<file path="src/rtl/sel2_pkg.sv">
// Shared encodings for the sel2_arb arbiter: FSM states and selector polarity.
package sel2_pkg;

    typedef enum logic [1:0] {
        S_IDLE = 2'd0,
        S_GA   = 2'd1,
        S_GB   = 2'd2
    } state_e;

    localparam logic SEL_A = 1'b0;
    localparam logic SEL_B = 1'b1;

endpackage

</file>
<file path="src/rtl/beat_cnt.sv">
// Beat counter for one grant: synchronous clear (priority over enable), count
// enable, and a terminal flag raised when the next counted beat reaches BURST_MAX.
module beat_cnt #(
    parameter int BURST_MAX = 4,
    parameter int CNT_W     = $clog2(BURST_MAX + 1)
) (
    input  logic             clk,
    input  logic             rst,
    input  logic             clr,
    input  logic             en,
    output logic [CNT_W-1:0] cnt,
    output logic             term
);

    logic [CNT_W-1:0] cnt_q;
    logic [CNT_W-1:0] cnt_d;

    always_comb begin
        cnt_d = cnt_q;
        if (clr) begin
            cnt_d = '0;
        end else if (en) begin
            cnt_d = cnt_q + 1'b1;
        end
    end

    // NOTE: sequential state uses non-blocking assignments so every flop samples pre-edge values.
    always_ff @(posedge clk) begin
        if (rst) begin
            cnt_q <= '0;
        end else begin
            cnt_q <= cnt_d;
        end
    end

    // The count itself never reaches BURST_MAX: the beat that would get it there ends the grant.
    assign term = (cnt_q == CNT_W'(BURST_MAX - 1));
    assign cnt  = cnt_q;

endmodule

</file>
<file path="src/rtl/sel2_arb.sv">
// Two-requester round-robin arbiter driving SEL2_1.SEL, with bounded bursts,
// zero-bubble handover and fully registered outputs.
module sel2_arb
    import sel2_pkg::*;
#(
    parameter int BURST_MAX = 4,
    parameter int CNT_W     = $clog2(BURST_MAX + 1)
) (
    input  logic             CLK,
    input  logic             RST,
    input  logic             REQ_A,
    input  logic             REQ_B,
    input  logic             ACK,
    output logic             SEL,
    output logic             VALID,
    output logic             GNT_A,
    output logic             GNT_B,
    output logic [CNT_W-1:0] BEAT_CNT
);

    state_e state_q, state_d;
    logic   last_q,  last_d;
    logic   sel_q,   sel_d;
    logic   valid_q, valid_d;
    logic   gnt_a_q, gnt_a_d;
    logic   gnt_b_q, gnt_b_d;

    logic   req_own;
    logic   req_other;
    logic   own_side;
    logic   accept;
    logic   burst_done;
    logic   cnt_clr;
    logic   cnt_term;

    beat_cnt #(
        .BURST_MAX (BURST_MAX),
        .CNT_W     (CNT_W)
    ) u_beat_cnt (
        .clk  (CLK),
        .rst  (RST),
        .clr  (cnt_clr),
        .en   (accept),
        .cnt  (BEAT_CNT),
        .term (cnt_term)
    );

    assign own_side   = (state_q == S_GB) ? SEL_B : SEL_A;
    assign req_own    = (state_q == S_GB) ? REQ_B : REQ_A;
    assign req_other  = (state_q == S_GB) ? REQ_A : REQ_B;
    assign accept     = valid_q & ACK & req_own;
    assign burst_done = accept & cnt_term;

    // NOTE: every always_comb output gets a default first, so no path can infer a latch.
    always_comb begin
        state_d = state_q;
        last_d  = last_q;
        cnt_clr = 1'b0;

        unique case (state_q)
            S_IDLE: begin
                if (REQ_A && (!REQ_B || last_q == SEL_B)) begin
                    state_d = S_GA;
                end else if (REQ_B) begin
                    state_d = S_GB;
                end
            end
            S_GA, S_GB: begin
                if (!req_own || burst_done) begin
                    cnt_clr = 1'b1;
                    last_d  = own_side;
                    if (req_other) begin
                        state_d = (state_q == S_GA) ? S_GB : S_GA;
                    end else if (burst_done) begin
                        state_d = state_q;
                    end else begin
                        state_d = S_IDLE;
                    end
                end
            end
            default: state_d = S_IDLE;
        endcase
    end

    // Outputs are decoded from the next state and registered; SEL holds through IDLE.
    always_comb begin
        sel_d   = sel_q;
        valid_d = (state_d != S_IDLE);
        gnt_a_d = (state_d == S_GA);
        gnt_b_d = (state_d == S_GB);
        if (state_d == S_GA) begin
            sel_d = SEL_A;
        end else if (state_d == S_GB) begin
            sel_d = SEL_B;
        end
    end

    always_ff @(posedge CLK) begin
        if (RST) begin
            state_q <= S_IDLE;
            last_q  <= SEL_B;
            sel_q   <= SEL_A;
            valid_q <= 1'b0;
            gnt_a_q <= 1'b0;
            gnt_b_q <= 1'b0;
        end else begin
            state_q <= state_d;
            last_q  <= last_d;
            sel_q   <= sel_d;
            valid_q <= valid_d;
            gnt_a_q <= gnt_a_d;
            gnt_b_q <= gnt_b_d;
        end
    end

    assign SEL   = sel_q;
    assign VALID = valid_q;
    assign GNT_A = gnt_a_q;
    assign GNT_B = gnt_b_q;

endmodule

</file>
<file path="config.mk">
export PLATFORM = asap7
export DESIGN_NAME = sel2_arb
export DESIGN_NICKNAME = d
export VERILOG_FILES = /design/src/rtl/sel2_pkg.sv /design/src/rtl/beat_cnt.sv /design/src/rtl/sel2_arb.sv
export SDC_FILE = /design/constraint.sdc
export NUM_CORES = 1
export LEC_CHECK = 0
export BUFFER_PORTS_ARGS = -buffer_cell BUFx2_ASAP7_75t_R
export CORE_MARGIN = 0.75
export CORE_UTILIZATION = 48
export CORNER = TC
export CTS_CLUSTER_SIZE = 24
export DETAILED_ROUTE_END_ITERATION = 6
export GPL_TIMING_DRIVEN = 0
export PLACE_DENSITY = 0.74
export RECOVER_POWER = 50
export SLEW_MARGIN = 25
export SYNTH_ARGS = -nofsm -noshare
export SYNTH_HDL_FRONTEND = slang
export SYNTH_SLANG_ARGS = --single-unit
</file>
<file path="constraint.sdc">
# times in ps, capacitances in fF
create_clock -name CLK -period 230 [get_ports CLK]
set_input_delay 23 -clock CLK [delete_from_list [all_inputs] [get_ports CLK]]
set_output_delay 23 -clock CLK [all_outputs]
set_load 10 [all_outputs]
</file>
==> flow_summary.json, run 1 <==
{
  "status": "finished, final reports clean",
  "finalCritPeriodShare_pct": 97.12,
  "cpPeakStageDelay_ps": 72,
  "pwr_density_cell_nw_per_um2": 10550,
  "drt-initial-drc-count": 11,
  "grt_max_degree": 11,
  "wl_um": 139,
  "finalHoldViolCount": 0,
  "coreArea_um2": 16.84,
  "dp.cells": 105,
  "drc": 0,
  "synth-seq-cells": 8,
  "hp-class": "primary input to flip-flop",
  "critPathBufInv": 1,
  "worst_r2r_endpoint": "SEL",
  "seq_area_um2": 2.347,
  "mostFrequentLayoutCells": "BUFx2 (14), OA21x2 (9), DFFHQNx1 (7), INVx1 (7), AND3x1 (6)",
  "fill_cells": 101,
  "layout-drive-gt1-share_pct": 61.73,
  "irDropWorstVdd_v": 0.002228,
  "htreeDepth": 1,
  "synth_area_per_cell_um2": 0.1283,
  "worst_setup_path_end_kind": "flip-flop",
  "setup_viol": 0,
  "vias": 650,
  "syn-num-nets": 70,
  "area_growth_pct": 25.52,
  "clockRootBuffer": "BUFx2",
  "layout_min_cycle_time_ps": 223.4,
  "die_area_um2": 32.13,
  "layout_setup_ws_ps": 6.618,
  "pin_count": 12,
  "grt_pass1_wl_um": 237,
  "drv_cap": 0,
  "clock_path_buffers": 2,
  "yosys_most_used_dff": "DFFHQNx1",
  "wl_per_cell_um": 1.252,
  "synth-seq-area-share_pct": 27.97,
  "grt-ovfl-total": 0,
  "synth.cell_area_um2": 8.340,
  "nets": 88,
  "fp.dieW_um": 5.668,
  "crit_path_max_fanout": 5,
  "gp_congestion": 0.4946,
  "path_depth": 5,
  "rsz0062_at_grt": "no",
  "criticalPathCategory": "flip-flop to flip-flop",
  "maxSlewHeadroom_pct": 84.07,
  "cts_inserted_buffers": 3,
  "grt_pass1_vias": 599,
  "cts_hold_buf": 0,
  "post-synth-top-area-fraction_pct": 27.97,
  "multi_input_area_um2": 4.666,
  "numClockSinks": 8,
  "pre_cts_slack_ps": -5.931,
  "arrival_ps": 250,
  "rr_worst_depth": 5,
  "m3_usage_pct": 11.52,
  "crit_path_start": "u_beat_cnt.cnt[2]",
  "worstReg2RegStart": "u_beat_cnt.cnt[2]",
  "worst_pin_slew_ps": 50.98,
  "fmax_ghz": 4.477,
  "numPortBuffers": 10,
  "clkTransAtPathRegs_ps": 16,
  "mostFrequentLayoutCell": "BUFx2",
  "start_util_pct": 49.52,
  "fin_skew_ps": 1.677,
  "via_per_inst": 5.856,
  "worstPathCellList": "INVx3, OR5x1, AO21x1, AOI221x1, OA211x2",
  "cpMaxStageDelayCell": "DFFHQNx2",
  "netlist_instances": 65,
  "synthArstFlopShare_pct": 0,
  "grtUsagem2_pct": 13.43,
  "leakagePower_nw": 10.26,
  "stdcell_count": 111,
  "endpoint": "SEL",
  "yosysWarningCount": 1,
  "insertion_delay_ps": 37,
  "ys_types": 27,
  "drv_slew": 0,
  "num_rows": 15,
  "drt-pass1-iter-count": 2,
  "antenna_left": 0,
  "yosys.area.top_type": "DFFHQNx1",
  "synth_area_leaders": "DFFHQNx1 (28%), OA21x2 (11%), AND3x1 (6.3%)",
  "busiest_layer": "M2",
  "start_kind": "flip-flop",
  "cp_top_family": "compound AO/OA/AOI/OAI gates",
  "detailed_place_hpwl_um": 104.1,
  "required_ps": 256,
  "die_h_um": 5.668,
  "reg2reg_slack_ps": 7,
  "track_usage_pct": 6.248,
  "m4_usage_pct": 2.907,
  "tritoncts": "done",
  "n_antenna_cell": 0
}
==> sequential cells by signal (all words and copies together), names as in the netlist <==
register        cells
GNT_A               1
GNT_B               1
SEL                 1
VALID               1
last_q              1
u_beat_cnt.cnt      3
==> cells by family (layout without fill, tap and decap cells) <==
group | after synthesis | in the layout | synth area share (%)
DFF | 8 | 8 | 27.97
AOI/OAI and AO/OA | 21 | 21 | 28.32
and+or+nand+nor | 17 | 17 | 21.85
xor gates and xnor gates | 3 | 3 | 5.769
buffers and inverters | 16 | 32 | 16.08
==> worst reg2reg max path, stage delays in order (launching register included) <==
cell      delay [ps]
DFFHQNx2          72
INVx3             11
OR5x1             46
AO21x1            26
AOI221x1          24
OA211x2           33
==> routing by layer <==
layer | wire [µm] | vias up | part of all wire (%)
M3 | 64 | 38 | 46
M6 | 0 | 0 | 0
M2 | 54 | 342 | 39
M4 | 11 | 13 | 7.9
M1 | - | 257 | -
M7 | 0 | - | 0
M5 | 8 | 0 | 5.8
==> timing repair <==
action,4_1_cts,5_1_grt
hold endpoints to repair,0,0
setup endpoints to repair,1,1
setup buffers,3,1
resized for setup,1,0
pin swaps,0,3
gates cloned,0,0
==> final cells by class <==
cell class	count	area share, %
sequential	8	22.42
timing repair buffer	14	10.86
inverter	12	7.103
clock buffer	3	2.089
tap	30	8.357
multi-input combinational	41	44.57
buffer	3	4.596
==> worst min-delay path by stage <==
stage	start	end	depth (start not counted)
4_1_cts	RST	last_q	2
3_5_place_dp	RST	last_q	2
5_1_grt	RST	last_q	2
3_3_place_gp	RST	last_q	2
2_1_floorplan	RST	last_q	1
6_report	RST	last_q	2
==> report_power, final <==
part,internal [mW],total (mW),switching (mW),leakage (nW)
Combinational,0.0163,0.0363,0.0200,8.22
Clock,0.0134,0.0279,0.0145,0.205
Sequential,0.0443,0.0463,0.00196,1.83
Total,0.0740,0.110,0.0364,10.3
==> Yosys cell counts (2+ instances only) <==
cell,count
AND2x2,5
AND3x1,6
AO21x1,3
BUFx6f,2
DFFHQNx1,8
INVx1,8
OA211x2,3
OA21x2,9
XNOR2x2,3
==> through the flow <==
step                cell area [µm²]  power [mW]  utilization (%)  hold WS (ps)  TNS [ps]
floorplan                     8.369     0.07792                -         36.97    -42.74
global placement              9.973     0.08340            59.22         57.23    -8.937
detailed placement            9.973     0.08348            59.22         57.97    -9.257
CTS                           10.47      0.1119            62.16         16.73         0
global route                  10.47      0.1137            62.16         17.37         0
finish                        10.47      0.1105            62.16         17.05         0
Power figures use the tool's default switching activity.
==> run 2, diff against run 1 <==
- PLACE_DENSITY: 0.74 -> 0.86
- TNS_END_PERCENT: default -> 30
==> flow_summary.json, run 2 (synthesis results as in run 1) <==
{
  "status": "finished, final reports clean",
  "htreeDepth": 1,
  "drv_slew": 0,
  "die_area_um2": 32.13,
  "pin_count": 12,
  "fill_cells": 81,
  "worstReg2RegStart": "GNT_B",
  "cp_top_family": "simple AND/OR/NAND/NOR gates",
  "cpPeakStageDelay_ps": 48,
  "fmax_ghz": 4.449,
  "cts_hold_buf": 0,
  "numPortBuffers": 10,
  "arrival_ps": 251,
  "wl_per_cell_um": 1.211,
  "min_path_cells": 2,
  "grt_max_degree": 11,
  "crit_path_max_fanout": 7,
  "clkTransAtPathRegs_ps": 16,
  "nets": 86,
  "hp-start": "RST",
  "post-route-util_pct": 60.35,
  "vias": 623,
  "area_growth_pct": 21.85,
  "leakagePower_nw": 9.547,
  "worst_pin_slew_ps": 50.68,
  "worst_r2r_endpoint": "u_beat_cnt.cnt[2]",
  "drv_cap": 0,
  "clockRootBuffer": "BUFx2",
  "setup_viol": 0,
  "layout-drive-gt1-share_pct": 60.76,
  "tritoncts": "done",
  "min_to": "last_q",
  "gp_congestion": 0.4857,
  "grt-ovfl-total": 0,
  "cpMaxStageDelayCell": "DFFHQNx1",
  "grt_pass1_vias": 580,
  "numClockSinks": 8,
  "irDropWorstVdd_v": 0.002523,
  "pwr_density_cell_nw_per_um2": 10690,
  "coreArea_um2": 16.84,
  "finalHoldViolCount": 0,
  "pre_cts_slack_ps": -4.231,
  "track_usage_pct": 6.144,
  "mostFrequentLayoutCells": "BUFx2 (15), OA21x2 (9), DFFHQNx1 (7), INVx1 (7), AND3x1 (6)",
  "n_antenna_cell": 0,
  "antenna_left": 0,
  "largest_reg_flops": 3,
  "hp-class": "primary input to flip-flop",
  "worst_setup_path_end_kind": "flip-flop",
  "worstPathCellList": "BUFx2, INVx3, AND3x1, OA211x2, AND3x1, OA21x2",
  "rsz0062_at_grt": "yes",
  "drt-pass1-iter-count": 2,
  "cpMostUsedCell": "AND3x1",
  "critPathBufInv": 2,
  "drc": 0,
  "layout_setup_ws_ps": 5.210,
  "fp.dieW_um": 5.668,
  "start_util_pct": 49.52,
  "criticalPathCategory": "flip-flop to flip-flop",
  "rr_worst_depth": 6,
  "detailed_place_hpwl_um": 100.8,
  "die_h_um": 5.668,
  "insertion_delay_ps": 38,
  "reg2reg_slack_ps": 5,
  "layout_min_cycle_time_ps": 224.8,
  "mostFrequentLayoutCell": "BUFx2",
  "clock_path_buffers": 2,
  "grt_pass1_wl_um": 235,
  "required_ps": 256,
  "maxSlewHeadroom_pct": 84.16,
  "via_per_inst": 5.716,
  "finalCritPeriodShare_pct": 97.73,
  "drt-initial-drc-count": 11,
  "num_rows": 15,
  "fin_skew_ps": 1.904,
  "cts_inserted_buffers": 3,
  "wl_um": 132,
  "start_kind": "flip-flop"
}
[run 2: cell count changes in the layout (fill, tap and decap cells not counted)]
cell,delta
BUFx6f,-2
BUFx3,-1
BUFx2,+1
[run 2: how the worst max path moves through the flow]
stage	startpoint	end	slack [ps]	cells past startpoint
2_1_floorplan	u_beat_cnt.cnt[2]	SEL	-14	5
5_1_grt	u_beat_cnt.cnt[2]	SEL	-4	5
3_5_place_dp	u_beat_cnt.cnt[0]	VALID	-4	6
3_3_place_gp	u_beat_cnt.cnt[0]	VALID	-5	6
6_report	GNT_B	u_beat_cnt.cnt[2]	5	6
4_1_cts	VALID	VALID	1	6
[run 2: power breakdown]
group | internal [mW] | switching (mW)
combinational | 0.0151 | 0.0196
clock | 0.0134 | 0.0142
sequential | 0.0444 | 0.00200
total | 0.0728 | 0.0358
[run 2: cell type report]
class                      count  area, µm²  area share [%]
clock buffer                   3     0.2187           2.152
tap                           30     0.8748           8.608
inverter                      12     0.7436           7.317
buffer                         3     0.4082           4.017
timing repair buffer          12     0.9040           8.895
multi-input combinational     41      4.666           45.91
sequential                     8      2.347           23.10
[run 2: metrics by stage]
step / TNS [ps] / power (mW) / cells / hold slack, ps / area (µm²)
global placement: -7.858 / 0.08318 / 105 / 56.99 / 9.973
detailed placement: -7.084 / 0.08337 / 105 / 57.25 / 9.973
CTS: 0 / 0.1103 / 109 / 16.48 / 10.29
floorplan: -45.80 / 0.07792 / 65 / 36.97 / 8.369
finish: 0 / 0.1087 / 109 / 16.05 / 10.16
global route: -8.268 / 0.1120 / 109 / 15.54 / 10.16
[run 2: routing by layer]
metal,share of wire (%),track usage (%),wire length [µm],up-vias
M7,0,0,0,-
M6,0,0,0,0
M5,5.3,3.776,7,0
M4,6.8,1.017,9,12
M3,49,11.30,65,32
M2,37,14.03,49,326
M1,-,-,-,253
[run 2: repair_timing]
action / in CTS / in global routing
endpoints found under the hold margin: 0 / 0
setup buffers: 1 / 1
gates resized for setup: 1 / 0
pin swaps: 0 / 3
endpoints found under the setup margin: 2 / 2
[run 2: worst register-to-register path, delay by kind of cell (launching register included)]
family                 cells  stage delay [ps]
buffers and inverters      2               50
AND/OR/NAND/NOR            2               59
AO/OA/AOI/OAI              2               56
flip-flops                 1               48
==> run 3, diff against run 2 <==
- CORE_UTILIZATION: 48 -> 30
- PLACE_DENSITY: 0.86 -> 0.64
==> flow_summary.json, run 3 (synthesis results as in run 1) <==
{
  "wl_m2_um": 55,
  "layout-drive-gt1-share_pct": 60.49,
  "insertion_delay_ps": 37,
  "maxSlewHeadroom_pct": 84.20,
  "fmax_ghz": 4.410,
  "critPathBufInv": 0,
  "drc": 0,
  "cp_top_family": "compound AO/OA/AOI/OAI gates",
  "routed.top_layer": "M5",
  "pwr_density_cell_nw_per_um2": 10200,
  "pre_cts_slack_ps": -5.358,
  "hp-start": "RST",
  "hold_slack_ps": 17.68,
  "clkTransAtPathRegs_ps": 15,
  "required_ps": 255,
  "status": "finished, final reports clean",
  "numPortBuffers": 10,
  "hp-class": "primary input to flip-flop",
  "cpPeakStageDelay_ps": 68,
  "grt_pass1_wl_um": 220,
  "intPower_uw": 72.86,
  "numClockSinks": 8,
  "worst_pin_slew_ps": 50.55,
  "finalHoldViolCount": 0,
  "fp.dieW_um": 6.772,
  "reg2reg_slack_ps": 3,
  "finalPower_uw": 107.5,
  "finalCritPeriodShare_pct": 98.58,
  "nets": 88,
  "crit_path_max_fanout": 3,
  "start_util_pct": 31.04,
  "start_kind": "flip-flop",
  "tritoncts": "done",
  "p_clk_share_pct": 24.5,
  "place_area_um2": 10.21,
  "fin_skew_ps": 2.062,
  "drv_slew": 0,
  "via_per_inst": 5.176,
  "mostFrequentLayoutCell": "BUFx2",
  "wl_um": 136,
  "worst_setup_path_end_kind": "flip-flop",
  "cts_inserted_buffers": 3,
  "final_cell_area_um2": 10.54,
  "pin_count": 12,
  "worstReg2RegStart": "VALID",
  "drv_cap": 0,
  "layout_min_cycle_time_ps": 226.7,
  "seq_area_um2": 2.347,
  "clockRootBuffer": "BUFx2",
  "irDropWorstVdd_v": 0.002947,
  "m4_length_um": 7,
  "drt-initial-drc-count": 0,
  "detailed_place_hpwl_um": 109.4,
  "drt-pass1-iter-count": 1,
  "vias": 616,
  "worstPathCellList": "OR5x1, AO21x1, AOI221x1, OA211x2",
  "track_usage_pct": 4.133,
  "n_antenna_cell": 0,
  "dr_wl_m3_um": 64,
  "switchingPower_uw": 34.67,
  "min_to": "last_q",
  "num_rows": 19,
  "post-route-util_pct": 39.23,
  "grt_max_degree": 11,
  "cpMaxStageDelayCell": "DFFHQNx1",
  "layout_setup_ws_ps": 3.266,
  "multi_input_area_um2": 4.666,
  "antenna_left": 0,
  "worst_r2r_endpoint": "SEL",
  "setup_viol": 0,
  "largest_reg_flops": 3,
  "die_area_um2": 45.86,
  "criticalPathCategory": "flip-flop to flip-flop",
  "area_growth_pct": 26.39,
  "clock_path_buffers": 2,
  "rr_worst_depth": 4,
  "netSwitchingFraction_pct": 32.24,
  "fill_cells": 138,
  "coreArea_um2": 26.87,
  "leakagePower_nw": 9.858,
  "die_h_um": 6.772,
  "gp_congestion": 0.4684,
  "mostFrequentLayoutCells": "BUFx2 (15), OA21x2 (9), INVx1 (8), DFFHQNx1 (7), AND3x1 (6)",
  "min_path_cells": 2,
  "seqPwrFrac_pct": 43.2,
  "share_comb_of_total_power_pct": 32.2,
  "grt-ovfl-total": 0,
  "rsz0062_at_grt": "yes",
  "wl_per_cell_um": 1.143,
  "grt_pass1_vias": 565,
  "htreeDepth": 1,
  "arrival_ps": 252
}
run 3: cell count changes in the layout (fill, tap and decap cells not counted):
| cell | before | now |
|---|---|---|
| BUFx3 | 2 | 4 |
| INVx1 | 7 | 8 |
| INVx3 | 2 | 1 |
run 3: worst max-delay path by stage:
| stage | startpoint | end | slack (ps) | cells past startpoint |
|---|---|---|---|---|
| finish | VALID | SEL | 3 | 4 |
| global route | VALID | SEL | -4 | 4 |
| CTS | u_beat_cnt.cnt[1] | VALID | -0.1 | 6 |
| detailed placement | u_beat_cnt.cnt[0] | VALID | -5 | 6 |
| global placement | u_beat_cnt.cnt[2] | SEL | -5 | 5 |
| floorplan | u_beat_cnt.cnt[2] | SEL | -14 | 5 |
run 3: metrics by stage:
stage	instances	setup TNS, ps
after floorplan	65	-45.80
after global placement	113	-8.508
after detailed placement	113	-9.297
after CTS	117	-0.1220
after global routing	119	-6.484
final	119	0
run 3: final cells by class:
class                      count  area share [%]
buffer                         3           3.873
clock buffer                   3           2.075
inverter                      12           6.777
multi-input combinational     41           44.26
sequential                     8           22.27
tap                           38           10.51
timing repair buffer          14           10.24
run 3: repair_timing:
action | 4_1_cts | 5_1_grt
setup buffers | 1 | 3
pin swaps | 0 | 3
hold buffers | 0 | 0
gates resized for setup | 1 | 0
cloned | 0 | 0
hold endpoints to repair | 0 | 0
endpoints found under the setup margin | 2 | 2
run 3: power groups by stage:
stage                     registers (mW)  logic [mW]  clock network [mW]
after floorplan                   0.0477      0.0302                   0
after global placement            0.0479      0.0355                   0
after detailed placement          0.0479      0.0356                   0
after CTS                         0.0466      0.0362              0.0271
after global routing              0.0465      0.0361              0.0288
final                             0.0465      0.0347              0.0264
run 3: layer usage:
layer	global-route usage, %	up-vias
M6	0	0
M3	7.429	27
M5	3.916	0
M4	0.7759	12
M7	0	-
M2	8.406	320
M1	-	257
